## src/rtl/ac_sched_pkg.sv

```systemverilog
// ---------------------------------------------------------------------------
// ac_sched_pkg
// Shared definitions for the AC run scheduler slice: the FSM state encoding
// and the per-slice constants (coefficients per 8x8 block and the codebook
// history values a fresh slice starts from).
// ---------------------------------------------------------------------------
package ac_sched_pkg;

  typedef enum logic [1:0] {
    ST_IDLE  = 2'd0,
    ST_SCAN  = 2'd1,
    ST_FLUSH = 2'd2,
    ST_DONE  = 2'd3
  } sched_state_e;

  // AC coefficients per 8x8 block (DC is handled elsewhere).
  localparam int          COEFS_PER_BLOCK = 63;
  // Codebook-selection history seen by the first code of every slice.
  localparam logic [15:0] INIT_PREV_RUN   = 16'd4;
  localparam logic [15:0] INIT_PREV_LEVEL = 16'd2;

endpackage : ac_sched_pkg

```

## src/rtl/ac_run_scheduler_if.sv

```systemverilog
// ---------------------------------------------------------------------------
// ac_run_scheduler_if
// Handshake and result bundle of the AC run scheduler.
//   slave  : the scheduler (consumes start/block_num/coef, drives results)
//   master : the producer/consumer side around it
// Signals:
//   start, block_num        slice start pulse and block count
//   coef_valid, coef        coefficient stream (interleaved scan order)
//   coef_ready              scheduler accepts coef this cycle
//   run_valid, run, abs_level, sign, prev_run, prev_level
//                           one code per strobe plus its codebook history
//   ac_vlc_output_flush     end-of-slice pulse to the AC output stage
//   busy, done              slice in progress / completion pulse
// ---------------------------------------------------------------------------
interface ac_run_scheduler_if;

  logic               start;
  logic [7:0]         block_num;
  logic               coef_valid;
  logic signed [15:0] coef;
  logic               coef_ready;
  logic               run_valid;
  logic [15:0]        run;
  logic [15:0]        abs_level;
  logic               sign;
  logic [15:0]        prev_run;
  logic [15:0]        prev_level;
  logic               ac_vlc_output_flush;
  logic               busy;
  logic               done;

  modport master (
    output start, block_num, coef_valid, coef,
    input  coef_ready, run_valid, run, abs_level, sign, prev_run, prev_level,
           ac_vlc_output_flush, busy, done
  );

  modport slave (
    input  start, block_num, coef_valid, coef,
    output coef_ready, run_valid, run, abs_level, sign, prev_run, prev_level,
           ac_vlc_output_flush, busy, done
  );

endinterface : ac_run_scheduler_if

```

## src/rtl/ac_level_abs.sv

```systemverilog
// ---------------------------------------------------------------------------
// ac_level_abs
// Combinational magnitude/sign split of a signed 16-bit coefficient.
// Ports:
//   coef      in  16  signed coefficient
//   abs_level out 16  |coef| as unsigned; -32768 gives 32768 (no saturation)
//   sign      out 1   1 when coef is negative
// ---------------------------------------------------------------------------
module ac_level_abs (
  input  logic signed [15:0] coef,
  output logic [15:0]        abs_level,
  output logic               sign
);

  logic [16:0] coef_ext;
  logic [16:0] mag;
  logic        unused_mag_msb;

  // Negating in 17 bits makes -32768 representable; the magnitude always
  // fits the low 16 bits as an unsigned value, so bit 16 is never needed.
  assign coef_ext       = {coef[15], coef};
  assign mag            = coef[15] ? (~coef_ext + 17'd1) : coef_ext;
  assign abs_level      = mag[15:0];
  assign sign           = coef[15];
  assign unused_mag_msb = mag[16];

endmodule : ac_level_abs

```

## src/rtl/ac_run_scheduler.sv

```systemverilog
// ---------------------------------------------------------------------------
// ac_run_scheduler
// Turns a slice of quantised AC coefficients into (run, level, sign) codes,
// each tagged with the previous code's run/level for codebook selection.
// Zero coefficients extend the current run; a nonzero one emits a code the
// following cycle. Trailing zeros are swallowed. After the last coefficient
// of the slice a single flush pulse goes to the output stage, then done.
//
// Ports:
//   clock  in   sole clock, rising edge
//   reset  in   asynchronous active-high reset
//   bus    ac_run_scheduler_if.slave (see interface header)
//   stat_codes, stat_zeros  out 16  (only with AC_SCHED_STATS_EN defined)
//                           codes emitted / zeros consumed in the last slice
//
// Parameters:
//   MAX_BLOCKS  largest block_num honoured; larger requests are clamped
//
// Build option: define AC_SCHED_STATS_EN to add the per-slice statistics.
// ---------------------------------------------------------------------------
module ac_run_scheduler
  import ac_sched_pkg::*;
#(
  parameter int MAX_BLOCKS = 255
) (
  input  logic               clock,
  input  logic               reset,
  ac_run_scheduler_if.slave  bus
`ifdef AC_SCHED_STATS_EN
  ,
  output logic [15:0]        stat_codes,
  output logic [15:0]        stat_zeros
`endif
);

  sched_state_e state_q, state_d;

  logic [15:0] remaining_q;     // coefficients still to accept in this slice
  logic [15:0] run_cnt_q;       // zeros since the last nonzero coefficient
  logic [15:0] hist_run_q;      // run of the most recent code
  logic [15:0] hist_level_q;    // level of the most recent code

  logic        run_valid_q;
  logic [15:0] run_q;
  logic [15:0] abs_level_q;
  logic        sign_q;
  logic [15:0] prev_run_q;
  logic [15:0] prev_level_q;

  logic [15:0] abs_level_c;
  logic        sign_c;
  logic [15:0] blk_eff;
  logic        start_acc;
  logic        xfer;
  logic        coef_nz;
  logic        last_xfer;

  ac_level_abs u_level_abs (
    .coef      (bus.coef),
    .abs_level (abs_level_c),
    .sign      (sign_c)
  );

  assign blk_eff   = ({8'd0, bus.block_num} > 16'(MAX_BLOCKS)) ? 16'(MAX_BLOCKS)
                                                              : {8'd0, bus.block_num};
  assign start_acc = (state_q == ST_IDLE) && bus.start;
  assign xfer      = bus.coef_valid && (state_q == ST_SCAN);
  assign coef_nz   = |bus.coef;
  assign last_xfer = xfer && (remaining_q == 16'd1);

  // Next state and state-decoded outputs.
  always_comb begin
    // NOTE: every output gets a default before the case so no path leaves
    // one unassigned, which would otherwise infer a latch.
    state_d                 = state_q;
    bus.coef_ready          = 1'b0;
    bus.ac_vlc_output_flush = 1'b0;
    bus.done                = 1'b0;
    bus.busy                = 1'b1;

    unique case (state_q)
      ST_IDLE: begin
        bus.busy = 1'b0;
        if (bus.start) state_d = (blk_eff == 16'd0) ? ST_FLUSH : ST_SCAN;
      end
      ST_SCAN: begin
        bus.coef_ready = 1'b1;
        if (last_xfer) state_d = ST_FLUSH;
      end
      ST_FLUSH: begin
        // A code from the final coefficient may still be on the outputs;
        // the flush waits one cycle so the two never coincide.
        if (!run_valid_q) begin
          bus.ac_vlc_output_flush = 1'b1;
          state_d                 = ST_DONE;
        end
      end
      ST_DONE: begin
        bus.done = 1'b1;
        state_d  = ST_IDLE;
      end
      default: state_d = ST_IDLE;
    endcase
  end

  // NOTE: sequential state uses non-blocking assignments so every register
  // samples pre-edge values regardless of statement order.
  always_ff @(posedge clock or posedge reset) begin
    if (reset) begin
      state_q      <= ST_IDLE;
      remaining_q  <= '0;
      run_cnt_q    <= '0;
      hist_run_q   <= INIT_PREV_RUN;
      hist_level_q <= INIT_PREV_LEVEL;
      run_valid_q  <= 1'b0;
      run_q        <= '0;
      abs_level_q  <= '0;
      sign_q       <= 1'b0;
      prev_run_q   <= '0;
      prev_level_q <= '0;
    end else begin
      state_q     <= state_d;
      run_valid_q <= 1'b0;

      if (start_acc) begin
        remaining_q  <= 16'(COEFS_PER_BLOCK) * blk_eff;
        run_cnt_q    <= '0;
        hist_run_q   <= INIT_PREV_RUN;
        hist_level_q <= INIT_PREV_LEVEL;
      end

      if (xfer) begin
        remaining_q <= remaining_q - 16'd1;
        if (coef_nz) begin
          run_valid_q  <= 1'b1;
          run_q        <= run_cnt_q;
          abs_level_q  <= abs_level_c;
          sign_q       <= sign_c;
          prev_run_q   <= hist_run_q;
          prev_level_q <= hist_level_q;
          hist_run_q   <= run_cnt_q;
          hist_level_q <= abs_level_c;
          run_cnt_q    <= '0;
        end else begin
          run_cnt_q <= run_cnt_q + 16'd1;
        end
      end
    end
  end

  assign bus.run_valid  = run_valid_q;
  assign bus.run        = run_q;
  assign bus.abs_level  = abs_level_q;
  assign bus.sign       = sign_q;
  assign bus.prev_run   = prev_run_q;
  assign bus.prev_level = prev_level_q;

`ifdef AC_SCHED_STATS_EN
  logic [15:0] stat_codes_q;
  logic [15:0] stat_zeros_q;

  // Cleared when a slice is accepted, then held after done until the next.
  always_ff @(posedge clock or posedge reset) begin
    if (reset) begin
      stat_codes_q <= '0;
      stat_zeros_q <= '0;
    end else if (start_acc) begin
      stat_codes_q <= '0;
      stat_zeros_q <= '0;
    end else if (xfer) begin
      if (coef_nz) stat_codes_q <= stat_codes_q + 16'd1;
      else         stat_zeros_q <= stat_zeros_q + 16'd1;
    end
  end

  assign stat_codes = stat_codes_q;
  assign stat_zeros = stat_zeros_q;
`endif

endmodule : ac_run_scheduler

```

## src/flat_wrapper.sv

```systemverilog
// flat-port wrapper written by rule: the top's interface ports become plain ports
module ac_run_scheduler_flat import ac_sched_pkg::*;
#(
  parameter int MAX_BLOCKS = 255
)
  (clock, reset, bus_start, bus_block_num, bus_coef_valid, bus_coef, bus_coef_ready, bus_run_valid, bus_run, bus_abs_level, bus_sign, bus_prev_run, bus_prev_level, bus_ac_vlc_output_flush, bus_busy, bus_done);
  ac_run_scheduler_if bus_i ();
  input  logic clock;
  input  logic reset;
  input wire logic [$bits(bus_i.start)-1:0] bus_start;
  input wire logic [$bits(bus_i.block_num)-1:0] bus_block_num;
  input wire logic [$bits(bus_i.coef_valid)-1:0] bus_coef_valid;
  input wire logic [$bits(bus_i.coef)-1:0] bus_coef;
  output wire logic [$bits(bus_i.coef_ready)-1:0] bus_coef_ready;
  output wire logic [$bits(bus_i.run_valid)-1:0] bus_run_valid;
  output wire logic [$bits(bus_i.run)-1:0] bus_run;
  output wire logic [$bits(bus_i.abs_level)-1:0] bus_abs_level;
  output wire logic [$bits(bus_i.sign)-1:0] bus_sign;
  output wire logic [$bits(bus_i.prev_run)-1:0] bus_prev_run;
  output wire logic [$bits(bus_i.prev_level)-1:0] bus_prev_level;
  output wire logic [$bits(bus_i.ac_vlc_output_flush)-1:0] bus_ac_vlc_output_flush;
  output wire logic [$bits(bus_i.busy)-1:0] bus_busy;
  output wire logic [$bits(bus_i.done)-1:0] bus_done;
  assign bus_i.start = bus_start;
  assign bus_i.block_num = bus_block_num;
  assign bus_i.coef_valid = bus_coef_valid;
  assign bus_i.coef = bus_coef;
  assign bus_coef_ready = bus_i.coef_ready;
  assign bus_run_valid = bus_i.run_valid;
  assign bus_run = bus_i.run;
  assign bus_abs_level = bus_i.abs_level;
  assign bus_sign = bus_i.sign;
  assign bus_prev_run = bus_i.prev_run;
  assign bus_prev_level = bus_i.prev_level;
  assign bus_ac_vlc_output_flush = bus_i.ac_vlc_output_flush;
  assign bus_busy = bus_i.busy;
  assign bus_done = bus_i.done;
  ac_run_scheduler #(.MAX_BLOCKS(MAX_BLOCKS)) u_core (.clock(clock), .reset(reset), .bus(bus_i));
endmodule
```

## config.mk

```make
export PLATFORM = asap7
export DESIGN_NAME = ac_run_scheduler_flat
export DESIGN_NICKNAME = d
export VERILOG_FILES = /design/src/rtl/ac_sched_pkg.sv /design/src/rtl/ac_run_scheduler_if.sv /design/src/rtl/ac_level_abs.sv /design/src/rtl/ac_run_scheduler.sv /design/src/flat_wrapper.sv
export SDC_FILE = /design/constraint.sdc
export NUM_CORES = 1
export LEC_CHECK = 0
export BUFFER_PORTS_ARGS = -buffer_cell BUFx3_ASAP7_75t_R
export CAP_MARGIN = 30
export CORE_AREA = 1 1 10.4 19.9
export CORNER = BC
export CTS_BUF_LIST = BUFx16f_ASAP7_75t_R
export CTS_CLUSTER_DIAMETER = 20
export DETAILED_ROUTE_END_ITERATION = 6
export DIE_AREA = 0 0 11.4 20.9
export PLACE_DENSITY = 0.91
export SYNTH_ARGS = -nofsm -noshare
export SYNTH_HDL_FRONTEND = slang
export SYNTH_SLANG_ARGS = --single-unit
```

## constraint.sdc

```tcl
# times in ps, capacitances in fF
create_clock -name clock -period 720 [get_ports clock]
set_input_delay 144 -clock clock [delete_from_list [all_inputs] [get_ports clock]]
set_output_delay 144 -clock clock [all_outputs]
set_load 2 [all_outputs]
```

## asap7_excerpts/config.mk

```make
# From asap7/config.mk (excerpt)
# A value set with ?= is a default, which the design's own settings replace.
export DONT_USE_CELLS          = *x1p*_ASAP7* *xp*_ASAP7*
export DONT_USE_CELLS          += SDF* ICG*
export PLACE_DENSITY ?= 0.60
export MIN_ROUTING_LAYER       ?= M2
export MIN_CLK_ROUTING_LAYER   ?= M4
export MAX_ROUTING_LAYER       ?= M7
```

## asap7_excerpts/tech.lef

```lef
# From asap7/lef/asap7_tech_1x_201209.lef (excerpt)
LAYER M2
  TYPE ROUTING ;
  DIRECTION HORIZONTAL ;
  WIDTH 0.018 ;
  PITCH 0.045 0.036 ;
END M2
LAYER M3
  TYPE ROUTING ;
  DIRECTION VERTICAL ;
  PITCH 0.036 ;
  WIDTH 0.018 ;
END M3
LAYER M4
  TYPE ROUTING ;
  DIRECTION HORIZONTAL ;
  PITCH 0.048 ;
  WIDTH 0.024 ;
END M4
LAYER M5
  TYPE ROUTING ;
  DIRECTION VERTICAL ;
  PITCH 0.048 ;
  WIDTH 0.024 ;
END M5
LAYER M6
  TYPE ROUTING ;
  DIRECTION HORIZONTAL ;
  PITCH 0.064 ;
  WIDTH 0.032 ;
END M6
LAYER M7
  TYPE ROUTING ;
  DIRECTION VERTICAL ;
  PITCH 0.064 ;
  WIDTH 0.032 ;
  TYPE ROUTING ;
  DIRECTION VERTICAL ;
END M7
# From asap7/lef/asap7sc7p5t_28_R_1x_220121a.lef (excerpt)
SITE asap7sc7p5t
  CLASS CORE ;
  SIZE 0.054 BY 0.270 ;
END asap7sc7p5t
```

## asap7_excerpts/setRC.tcl

```tcl
# From asap7/setRC.tcl (excerpt)
# Resistance in kohm and capacitance in fF, per um of wire. Final timing uses extracted values instead.
set_layer_rc -layer M2 -resistance 4.62311E-02 -capacitance 1.84542E-01
set_layer_rc -layer M3 -resistance 3.63251E-02 -capacitance 1.53955E-01
set_layer_rc -layer M4 -resistance 2.03083E-02 -capacitance 1.89434E-01
set_layer_rc -layer M5 -resistance 1.93005E-02 -capacitance 1.71593E-01
set_layer_rc -layer M6 -resistance 1.18619E-02 -capacitance 1.76146E-01
set_layer_rc -layer M7 -resistance 1.25311E-02 -capacitance 1.47030E-01
set_wire_rc -signal -resistance 3.23151E-02 -capacitance 1.73323E-01
set_wire_rc -clock -resistance 5.13971E-02 -capacitance 1.44549E-01
```

## asap7_excerpts/cells.lib

```liberty
/* Parts of the Liberty data used for synthesis and timing (excerpt, values as in the source).
   Cells: for some kinds of gate, the type with the most total area after synthesis (run 1). It also
   covers part of the worst setup path after layout (run 1). Some of that path's arcs have their
   delay table, with only the index points near the path's slews and loads. Where several tables fit
   an arc's edges, the slowest sets its delay; tables that set no delay on this path are left out.
   All files have the units and conditions of the first. Everything else is left out. */
/* asap7/lib/NLDM/asap7sc7p5t_AO_RVT_FF_nldm_211120.lib.gz */
library (asap7sc7p5t_AO_RVT_FF_nldm_211120) {
  delay_model : table_lookup;
  capacitive_load_unit (1,ff);
  leakage_power_unit : "1pW";
  time_unit : "1ps";
  voltage_unit : "1V";
  nom_temperature : 0;
  nom_voltage : 0.77;
  operating_conditions (PVT_0P77V_0C) {
    process : 1;
    temperature : 0;
    voltage : 0.77;
  }
  lu_table_template (delay_template_7x7_x1) {
    variable_1 : input_net_transition;
    variable_2 : total_output_net_capacitance;
  }
  cell (AO21x1_ASAP7_75t_R) {
    area : 0.08748;
    pin (Y) {
      direction : output;
      function : "(A1 * A2) + (B)";
      timing () {
        related_pin : "B";
        timing_sense : positive_unate;
        timing_type : combinational;
        when : "(!A1 * A2)";
        cell_rise (delay_template_7x7_x1) {
          index_1 ("5, 10");
          index_2 ("0.72, 1.44");
          values ( \
            "10.343, 12.4777", \
            "11.8318, 13.9384" \
          );
        }
      }
    }
    pin (A1) {
      direction : input;
      capacitance : 0.620008;
    }
    pin (A2) {
      direction : input;
      capacitance : 0.634173;
    }
    pin (B) {
      direction : input;
      capacitance : 0.634463;
    }
  }
}
/* asap7/lib/NLDM/asap7sc7p5t_INVBUF_RVT_FF_nldm_220122.lib.gz */
library (asap7sc7p5t_INVBUF_RVT_FF_nldm_211120) {
  lu_table_template (delay_template_7x7_x1) {
    variable_1 : input_net_transition;
    variable_2 : total_output_net_capacitance;
  }
  cell (BUFx3_ASAP7_75t_R) {
    area : 0.08748;
    pin (Y) {
      direction : output;
      function : "A";
      timing () {
        related_pin : "A";
        timing_sense : positive_unate;
        timing_type : combinational;
        cell_rise (delay_template_7x7_x1) {
          index_1 ("5, 10");
          index_2 ("5.76, 11.52, 23.04");
          values ( \
            "16.1685, 21.4832, 31.7658", \
            "17.6644, 22.9715, 33.2555" \
          );
        }
      }
    }
    pin (A) {
      direction : input;
      capacitance : 0.693513;
    }
  }
  cell (INVx1_ASAP7_75t_R) {
    area : 0.04374;
    leakage_power () {
      value : 32.6162;
    }
    pin (Y) {
      direction : output;
      function : "!A";
    }
    pin (A) {
      direction : input;
      capacitance : 0.683716;
    }
  }
}
/* asap7/lib/NLDM/asap7sc7p5t_OA_RVT_FF_nldm_211120.lib.gz */
library (asap7sc7p5t_OA_RVT_FF_nldm_211120) {
  cell (OA21x2_ASAP7_75t_R) {
    area : 0.10206;
    leakage_power () {
      value : 118.393;
    }
    pin (Y) {
      direction : output;
      function : "(A1 * B) + (A2 * B)";
    }
    pin (A1) {
      direction : input;
      capacitance : 0.618357;
    }
    pin (A2) {
      direction : input;
      capacitance : 0.64849;
    }
    pin (B) {
      direction : input;
      capacitance : 0.636321;
    }
  }
}
/* asap7/lib/NLDM/asap7sc7p5t_SIMPLE_RVT_FF_nldm_211120.lib.gz */
library (asap7sc7p5t_SIMPLE_RVT_FF_nldm_250407) {
  lu_table_template (delay_template_7x7) {
    variable_1 : input_net_transition;
    variable_2 : total_output_net_capacitance;
  }
  cell (AND2x2_ASAP7_75t_R) {
    area : 0.08748;
    pin (Y) {
      direction : output;
      function : "(A * B)";
      timing () {
        related_pin : "B";
        timing_sense : positive_unate;
        timing_type : combinational;
        cell_rise (delay_template_7x7) {
          index_1 ("5, 10, 20");
          index_2 ("1.44, 2.88, 5.76");
          values ( \
            "14.5526, 17.064, 21.3821", \
            "16.0074, 18.5079, 22.8394", \
            "18.674, 21.1732, 25.5252" \
          );
        }
      }
    }
    pin (A) {
      direction : input;
      capacitance : 0.565527;
    }
    pin (B) {
      direction : input;
      capacitance : 0.577011;
    }
  }
  cell (FAx1_ASAP7_75t_R) {
    area : 0.20412;
    pin (CON) {
      direction : output;
      function : "(!A * !B) + (!A * !CI) + (!B * !CI)";
    }
    pin (SN) {
      direction : output;
      function : "(A * B * !CI) + (A * !B * CI) + (!A * B * CI) + (!A * !B * !CI)";
      timing () {
        related_pin : "A";
        timing_sense : non_unate;
        timing_type : combinational;
        cell_fall (delay_template_7x7) {
          index_1 ("20, 40, 80");
          index_2 ("5.76, 11.52");
          values ( \
            "93.4378, 164.741", \
            "98.2969, 169.592", \
            "107.418, 179.176" \
          );
        }
      }
      timing () {
        related_pin : "CI";
        timing_sense : positive_unate;
        timing_type : combinational;
        when : "(!A * B)";
        cell_fall (delay_template_7x7) {
          index_1 ("20, 40, 80, 160");
          index_2 ("1.44, 2.88, 5.76");
          values ( \
            "39.8049, 57.9584, 93.8075", \
            "45.6047, 64.1416, 100.149", \
            "54.8763, 75.4232, 112.767", \
            "67.8727, 92.079, 134.595" \
          );
        }
      }
    }
    pin (A) {
      direction : input;
      capacitance : 2.04328;
    }
    pin (B) {
      direction : input;
      capacitance : 2.24198;
    }
    pin (CI) {
      direction : input;
      capacitance : 1.65129;
    }
  }
  cell (NAND2x1_ASAP7_75t_R) {
    area : 0.08748;
    cell_leakage_power : 73.0228;
    leakage_power () {
      value : 73.0228;
    }
    pin (Y) {
      direction : output;
      function : "(!A) + (!B)";
    }
    pin (A) {
      direction : input;
      capacitance : 1.07898;
    }
    pin (B) {
      direction : input;
      capacitance : 1.08055;
    }
  }
  cell (XNOR2x2_ASAP7_75t_R) {
    area : 0.16038;
    pin (Y) {
      direction : output;
      function : "(A * B) + (!A * !B)";
      timing () {
        related_pin : "A";
        timing_sense : non_unate;
        timing_type : combinational;
        cell_rise (delay_template_7x7) {
          index_1 ("5, 10, 20");
          index_2 ("1.44, 2.88");
          values ( \
            "20.7353, 23.0027", \
            "21.8907, 24.1635", \
            "23.9129, 26.1828" \
          );
        }
      }
    }
    pin (A) {
      direction : input;
      capacitance : 1.08224;
    }
    pin (B) {
      direction : input;
      capacitance : 1.01434;
    }
  }
}
/* asap7/lib/NLDM/asap7sc7p5t_SEQ_RVT_FF_nldm_220123.lib */
library (asap7sc7p5t_SEQ_RVT_FF_nldm_220123) {
  cell (DFFASRHQNx1_ASAP7_75t_R) {
    area : 0.37908;
    leakage_power () {
      value : 190.671;
    }
    pin (QN) {
      direction : output;
      function : "IQN";
    }
    pin (CLK) {
      direction : input;
      capacitance : 0.503152;
    }
    pin (D) {
      direction : input;
      capacitance : 0.623429;
    }
    pin (RESETN) {
      direction : input;
      capacitance : 0.802909;
    }
    pin (SETN) {
      direction : input;
      capacitance : 1.16446;
    }
    ff (IQN,IQNN) {
      clear : "!SETN";
      clocked_on : "CLK";
      next_state : "!D";
      preset : "!RESETN";
    }
  }
}
```

Cells and area after synthesis (run 1), for the excerpt's cell types
Instances and area: DFFASRHQNx1 (count 132, area 50.039 µm²); OA21x2 (count 101, area 10.308 µm²); NAND2x1 (count 59, area 5.161 µm²); INVx1 (count 115, area 5.030 µm²); XNOR2x2 (count 26, area 4.170 µm²); AO21x1 (count 46, area 4.024 µm²); FAx1 (count 16, area 3.266 µm²); AND2x2 (count 23, area 2.012 µm²); BUFx3 (count 10, area 0.875 µm²); types not in the excerpt (26) (count 240, area 24.888 µm²); all cells (count 768, area 109.773 µm²).

Worst setup path after layout (run 1), arc by arc
With extracted wires. A load is pins plus wire; the timer also models wire resistance, so a delay can differ from the table's value at that load.

Path kind: input to register. Input arrival: 144.0 ps.

Arcs: BUFx3 (arc A -> Y, transitions rise -> rise, input wire delay 0.1 ps, slew at the input 0.2 ps, fanout 9, load 10.85 fF, cell delay 18.7 ps, arrival at the output 162.8 ps); FAx1 (arc A -> SN, transitions rise -> fall, input wire delay 1.3 ps, slew at the input 26.4 ps, fanout 7, load 7.92 fF, cell delay 118.2 ps, arrival at the output 282.3 ps); FAx1 (arc CI -> SN, transitions fall -> fall, input wire delay 0.8 ps, slew at the input 158.0 ps, fanout 1, load 1.72 fF, cell delay 72.0 ps, arrival at the output 355.1 ps); FAx1 (arc CI -> SN, transitions fall -> fall, input wire delay 0.1 ps, slew at the input 56.9 ps, fanout 3, load 3.75 fF, cell delay 79.2 ps, arrival at the output 434.3 ps); MAJx2 (arc C -> Y, transitions fall -> fall, input wire delay 0.4 ps, slew at the input 78.9 ps, fanout 1, load 1.43 fF, cell delay 32.7 ps, arrival at the output 467.4 ps); MAJx2 (arc C -> Y, transitions fall -> fall, input wire delay 0.1 ps, slew at the input 9.8 ps, fanout 2, load 2.38 fF, cell delay 22.4 ps, arrival at the output 489.9 ps); MAJx2 (arc C -> Y, transitions fall -> fall, input wire delay 0.2 ps, slew at the input 12.6 ps, fanout 1, load 1.38 fF, cell delay 21.3 ps, arrival at the output 511.4 ps); MAJx2 (arc C -> Y, transitions fall -> fall, input wire delay 0.2 ps, slew at the input 10.9 ps, fanout 1, load 1.31 fF, cell delay 20.8 ps, arrival at the output 532.3 ps); XNOR2x2 (arc A -> Y, transitions fall -> rise, input wire delay 0.1 ps, slew at the input 9.5 ps, fanout 1, load 0.59 fF, cell delay 20.4 ps, arrival at the output 552.9 ps); AND2x2 (arc B -> Y, transitions rise -> rise, input wire delay 0.0 ps, slew at the input 6.4 ps, fanout 1, load 0.71 fF, cell delay 13.7 ps, arrival at the output 566.5 ps); AO21x1 (arc B -> Y, transitions rise -> rise, input wire delay 0.1 ps, slew at the input 8.7 ps, fanout 1, load 0.75 fF, cell delay 11.5 ps, arrival at the output 578.1 ps).

Arrival: 578.1 ps. Data required time: 747.2 ps. Setup slack: 169.0 ps.

==> out/metrics.csv, run 1 <==
metric;value;unit
die height;20.9;um
H-tree Lvls;4;
core region area;174;um2
sequential fraction of the synthesis area;45.6;%
PostCTS Resize Cnt;0;
status;finished clean;
reg2reg start;u_core.state_q[0];
Synth Flop Type;DFFASRHQNx1;
routed wl M3;1.33;mm
fraction of layout cells with a size suffix above 1;33.2;%
Worst Hold Slack;38.9;ps
Max-slew headroom;49.2;%
fin util;76.0;%
fin crit period;551;ps
DR iter-0 viols;263;
cell leakage power;69.3;nW
hold crit path type;reg -> reg;
Peak VDD IR;3.67;mV
reg2reg path depth;8;
max-slew violations;0;
final setup fails;0;
First-pass DRT Iterations;4;
Clock Root Buffer;BUFx16f;
achievable frequency;1820;MHz
gr ovfl total;0;
worst r2r dst;u_core.hist_level_q[5];
M3 Track Usage GR;28.1;%
setup slack after layout;169;ps
Max Cap Viol;0;
Area Overhead vs Synth;20.6;%
Worst setup SP type;input port;
Clock Latency Late Sink;46;ps
Netlist cell types;35;
die area;238;um2
Row Count;69;
DIE WIDTH;11.4;um
Final Skew;5.47;ps
ANT nets after route;0;
# IOs;98;
Setup crit end kind;flop;
DRC viols;0;
Post-Place Worst Slack;134;ps
global-route wire length before repair;3.55;mm
CTS tree;done;
CP required;747;ps
ys async rst share;100;%
clock sinks;132;
DR WL M4;176;um
Critical Path Start;bus_block_num[1];
Avg Synthesized Cell Area;0.143;um2
total negative slack;0;ps
vias in the first global route;7296;
Reg clk slew, reported paths;10;ps
worst slew pin tran;163;ps
busiest grt layer;M3;
Routed Wire Length;2.18;mm
Hold Vio Cnt, Final;0;
WL/cell;1.92;um
largest net degree at the start of global routing;60;
Crit Path Max Fanout;9;
mapped cell area;110;um2
hold_buf cts;0;
Yosys reg bits;132;
placer congestion estimate;0.589;
arrival time at the worst endpoint;578;ps
post-CTS setup buffer count;0;
critical path class;in -> reg;
final period utilization;76.5;%
GRT M2 Usage;21.1;%
Via Count;7636;
unrepaired setup endpoints after global routing;no;
Ys Warns;1;
Mapped Cells;768;
# diodes;0;
Inserted Clock Buffers;17;
IO Port Bufs;97;
post-layout net count;1028;
total track usage;11.5;%
last element of the critical path;u_core.remaining_q[10];
dpl hpwl;1.63;mm
wl on M2;593;um
P per Cell Area;7110;nW/um2
via/cell ratio;6.75;
Starting Density;63.1;%
clock buffer depth;2;
FF-to-FF setup slack;392;ps
M4 Use GR;2.31;%
kinds of logic after synthesis:
logic type / after synthesis / synth area share [%]
AOI/OAI and AO/OA: 208 / 19.9
and+or+nand+nor: 201 / 16.5
buffers and inverters: 157 / 7.54
DFF: 132 / 45.6
xor gates and xnor gates: 40 / 5.84
adders and majority gates: 29 / 4.53
other: 1 / 0.0398
flip-flops by register name, indices dropped and copies added, names as in the netlist:
name and flops:
u_core.bus.abs_level 16, u_core.bus.prev_level 16, u_core.bus.prev_run 16, u_core.bus.run 16, u_core.hist_level_q 16, u_core.hist_run_q 16
u_core.remaining_q 16, u_core.run_cnt_q 16, u_core.state_q 2, u_core.bus.run_valid 1, u_core.bus.sign 1
worst min-delay path by stage:
stage	startpoint	end	slack [ps]	depth (start not counted)
finish	u_core.bus.sign	u_core.bus.sign	39	1
CTS	u_core.run_cnt_q[3]	u_core.hist_run_q[3]	39	1
floorplan	u_core.bus.sign	u_core.bus.sign	37	1
global placement	u_core.bus.sign	u_core.bus.sign	38	1
detailed placement	u_core.bus.sign	u_core.bus.sign	39	1
global route	u_core.bus.sign	u_core.bus.sign	40	1
stage by stage:
step	power, W	instance area, um2	std cells
after floorplan	0.000550	116	899
after global placement	0.000596	126	1101
after detailed placement	0.000602	126	1102
after CTS	0.000943	132	1131
after global routing	0.000967	132	1132
final	0.000942	132	1132
cell usage in the layout, fill, tap and decap left out:
cell	count
AND2x2	23
AND3x1	27
AND4x1	7
AO21x1	46
AO221x1	6
AO22x1	2
AO32x1	8
AOI211x1	2
AOI21x1	9
AOI22x1	1
BUFx12f	1
BUFx16f	18
BUFx3	102
BUFx6f	2
DFFASRHQNx1	132
FAx1	16
INVx1	117
INVx2	9
INVx3	3
MAJx2	13
NAND2x1	59
NAND2x2	1
NOR2x1	39
NOR2x2	1
NOR3x1	1
OA211x2	8
OA21x2	101
OA22x2	1
OAI21x1	22
OAI22x1	2
OR2x2	7
OR3x1	22
OR4x1	10
OR5x1	4
TIEHIx1	132
XNOR2x2	26
XOR2x2	14
routing by layer:
| layer | vias up | share of wire, % |
|---|---|---|
| M1 | 2783 | - |
| M2 | 4271 | 27 |
| M3 | 494 | 61 |
| M4 | 88 | 8.1 |
| M5 | 0 | 3.9 |
| M6 | 0 | 0 |
| M7 | - | 0 |
cell usage after synthesis, types with 13 or more instances:
| library cell | instances | share of area [%] |
|---|---|---|
| OA21x2 | 101 | 9.4 |
| BUFx2 | 29 | 1.9 |
| MAJx2 | 13 | 1.6 |
| AND2x2 | 23 | 1.8 |
| NAND2x1 | 59 | 4.7 |
| XNOR2x2 | 26 | 3.8 |
| OAI21x1 | 22 | 2.3 |
| DFFASRHQNx1 | 132 | 46 |
| FAx1 | 16 | 3.0 |
| INVx1 | 115 | 4.6 |
| NOR2x1 | 39 | 3.1 |
| XOR2x2 | 14 | 2.0 |
| AO21x1 | 46 | 3.7 |
| AND3x1 | 27 | 2.2 |
| OR3x1 | 22 | 1.8 |
where the power goes:
group	switching (W)	total, W	internal (W)
Clock	0.000121	0.000341	0.000220
Combinational	0.000148	0.000316	0.000169
Sequential	0.0000244	0.000284	0.000260
final cells by class:
| cell class | instances | area (um2) |
|---|---|---|
| well taps | 138 | 4.02 |
| multi-input cells | 478 | 51.4 |
| fillers | 780 | 41.7 |
| inverters | 117 | 5.18 |
| tie cells | 132 | 5.77 |
| repair buffers | 106 | 9.80 |
| clock inverters | 12 | 0.685 |
| clock buffers | 17 | 5.45 |
| flip-flops and latches | 132 | 50.0 |
worst max-delay path, stage by stage:
cell,delay (ps)
BUFx3,19
FAx1,118
FAx1,72
FAx1,79
MAJx2,33
MAJx2,22
MAJx2,21
MAJx2,21
XNOR2x2,20
AND2x2,14
AO21x1,12
(Power assumes the default switching activity.)
==> run 2: changes to the inputs <==
- ABC_AREA: not set -> 1
- CORE_AREA: 1 1 10.4 19.9 -> 1 1 11.5 22
- DIE_AREA: 0 0 11.4 20.9 -> 0 0 12.5 23
- PLACE_DENSITY: 0.91 -> 0.83
- clock period: 720 -> 503 ps (I/O delays scaled with it)
==> out/metrics.csv, run 2 <==
metric;value;unit;change
status;finished clean;;unchanged
DR iter-0 viols;157;;was 263
leading cell type in the layout, fill and taps excluded;INVx1;;
CP required;531;ps;was 747 ps
Ys Warns;1;;unchanged
post-route cell area;139;um2;was 132 um2
final setup fails;0;;unchanged
Starting Density;53.3;%;was 63.1%
commonest cells after routing, fill and taps aside;INVx1 (178), DFFASRHQNx1 (132), TIEHIx1 (132);;was DFFASRHQNx1 (132), TIEHIx1 (132), INVx1 (117)
fraction of layout cells with a size suffix above 1;21.4;%;was 33.2%
Hold Crit Depth;1;;unchanged
top cells by area, synth;DFFASRHQNx1 (43%), OAI21x1 (12%), NAND2x1 (7.8%), INVx1 (6.7%), XOR2x2 (5.0%);;was DFFASRHQNx1 (46%), OA21x2 (9.4%), NAND2x1 (4.7%), INVx1 (4.6%), XNOR2x2 (3.8%)
Area Overhead vs Synth;20.6;%;about the same
DIE WIDTH;12.5;um;was 11.4 um
core region area;217;um2;was 174 um2
Inserted Clock Buffers;17;;unchanged
sequential fraction of the synthesis area;43.3;%;was 45.6%
hold_buf cts;0;;unchanged
unrepaired setup endpoints after global routing;no;;unchanged
crit-path max cell delay;69;ps;was 118 ps
crit path cell chain;BUFx3 -> INVx1 -> FAx1 -> INVx1 -> FAx1 -> FAx1 -> XNOR2x2 -> AO21x1 -> MAJx2 -> AO21x1 -> XOR2x2 -> NAND2x1 -> AOI22x1;;was BUFx3 -> FAx1 -> FAx1 -> FAx1 -> MAJx2 -> MAJx2 -> MAJx2 -> MAJx2 -> XNOR2x2 -> AND2x2 -> AO21x1
Synth Flop Type;DFFASRHQNx1;;unchanged
Final Skew;5.01;ps;was 5.47 ps
die height;23;um;was 20.9 um
reg2reg path depth;8;;unchanged
Hold Vio Cnt, Final;0;;unchanged
Compound-Gate Fraction of Synth Area;20.7;%;was 19.9%
Via Count;7377;;was 7,636
Netlist cell types;36;;was 35
Row Count;77;;was 69
commonest cells in the netlist;INVx1 (176), DFFASRHQNx1 (132), OAI21x1 (114), NAND2x1 (103), AO21x1 (55);;was DFFASRHQNx1 (132), INVx1 (115), OA21x2 (101), NAND2x1 (59), AO21x1 (46)
post-CTS setup buffer count;0;;unchanged
total negative slack;0;ps;unchanged
# IOs;98;;unchanged
Yosys reg bits;132;;unchanged
Reg clk slew, reported paths;8;ps;was 10 ps
DRC viols;0;;unchanged
post-synth top area share;43.3;%;was 45.6%
final period utilization;86.9;%;
Avg Synthesized Cell Area;0.139;um2;was 0.143 um2
ys async rst share;100;%;unchanged
cell leakage power;70.1;nW;was 69.3 nW
# diodes;0;;unchanged
Placed Area;133;um2;was 126 um2
total track usage;8.96;%;was 11.5%
post-synthesis adder-cell area fraction;3.06;%;was 4.53%
First-pass DRT Iterations;3;;was 4
CTS tree;done;;unchanged
Clock Root Buffer;BUFx16f;;unchanged
Crit Path Max Fanout;5;;was 9
global-route wire length before repair;3.33;mm;was 3.55 mm
arrival time at the worst endpoint;464;ps;was 578 ps
Clock Latency Late Sink;47;ps;was 46 ps
hold crit path type;reg -> reg;;unchanged
IO Port Bufs;97;;unchanged
Worst setup SP type;input port;;unchanged
gr ovfl total;0;;unchanged
post-synthesis simple-gate area fraction;17.5;%;was 16.5%
most common cell in the netlist;INVx1;;was DFFASRHQNx1
Mapped Cells;832;;was 768
xor-xnor portion of the synthesized cell area;6.25;%;was 5.84%
largest net degree at the start of global routing;52;;was 60
max-slew violations;0;;unchanged
vias in the first global route;7163;;was 7,296
dpl hpwl;1.57;mm;was 1.63 mm
clock buffer depth;2;;unchanged
Max-slew headroom;52.7;%;was 49.2%
mapped cell area;115;um2;was 110 um2
Yosys top cell by area;DFFASRHQNx1;;unchanged
post-layout net count;1101;;was 1,028
critical path class;in -> reg;;unchanged
die area;288;um2;was 238 um2
clock sinks;132;;unchanged
Routed Wire Length;1.98;mm;was 2.18 mm
Max Cap Viol;0;;unchanged
Peak VDD IR;4.83;mV;was 3.67 mV
H-tree Lvls;4;;unchanged
worst slew pin tran;151;ps;was 163 ps
Setup crit end kind;flop;;unchanged
achievable frequency;2290;MHz;
WL/cell;1.62;um;was 1.92 um
ANT nets after route;0;;unchanged
CP max-delay cell;FAx1;;unchanged
fin crit period;437;ps;
P per Cell Area;8950;nW/um2;was 7110 nW/um2
PostCTS Resize Cnt;0;;unchanged
via/cell ratio;6.03;;was 6.75
most frequent CP cell;FAx1;;was MAJx2
main combinational cell family by area after synthesis;compound AO/OA/AOI/OAI gates;;unchanged
placer congestion estimate;0.562;;was 0.589
[run 2: worst paths after layout]
path | to | slack, ps | startpoint
worst min-delay path | u_core.bus.prev_level[7] | 38 | u_core.bus.prev_level[7]
worst min register to register | u_core.bus.prev_level[7] | 38 | u_core.bus.prev_level[7]
worst max-delay path | u_core.remaining_q[11] | 66 | bus_block_num[5]
max in group asynchronous | u_core.bus.prev_level[6] | 323 | reset
worst max register to register | u_core.bus.run[8] | 173 | u_core.state_q[0]
min in group asynchronous | u_core.bus.prev_run[8] | 64 | reset
[run 2: through the flow]
stage          setup slack, ps  util [%]  total power, W  instances  hold slack, ps
6_report                  66.1      64.3         0.00125       1224            38.2
5_1_grt                   54.2      64.3         0.00129       1224            39.2
4_1_cts                   67.0      64.3         0.00125       1224            38.3
3_5_place_dp              23.4      61.3        0.000751       1192            38.1
3_3_place_gp              32.5      61.2        0.000745       1191            37.8
2_1_floorplan             46.3         -        0.000693        963            36.9
[run 2: cell type report]
cell class	count	area, um2
clock inverter	15	0.919
sequential	132	50.0
clock buffer	17	5.45
fill	1090	77.4
multi-input combinational	489	54.8
tap	154	4.49
inverter	176	7.73
tie	132	5.77
timing repair buffer	109	10.0
[run 2: metal layers]
layer / vias to the layer above / track usage, % / routed length, um
M1: 2872 / - / -
M2: 4167 / 17.2 / 612
M3: 277 / 20.8 / 1170
M4: 61 / 2.50 / 140
M5: 0 / 2.70 / 60
M6: 0 / 0 / 0
M7: - / 0 / 0
[run 2: cell families after synthesis]
family                     count (synthesis)
AOI/OAI and AO/OA                        214
and+or+nand+nor                          212
buffers and inverters                    210
DFF                                      132
xor gates and xnor gates                  45
adders and majority gates                 18
other                                      1
[run 2: worst max-delay path, delay by kind of cell]
family | cells | cell delay [ps]
fa+ha+maj | 4 | 188
xor+xnor | 2 | 61
buf+inv | 3 | 57
compound gates | 3 | 48
simple gates | 1 | 7
[run 2: report_power, final]
part | switching [W] | internal (W) | leakage, nW
Sequential | 0.0000363 | 0.000320 | 14.2
Clock | 0.000182 | 0.000318 | 6.08
Combinational | 0.000213 | 0.000177 | 49.8
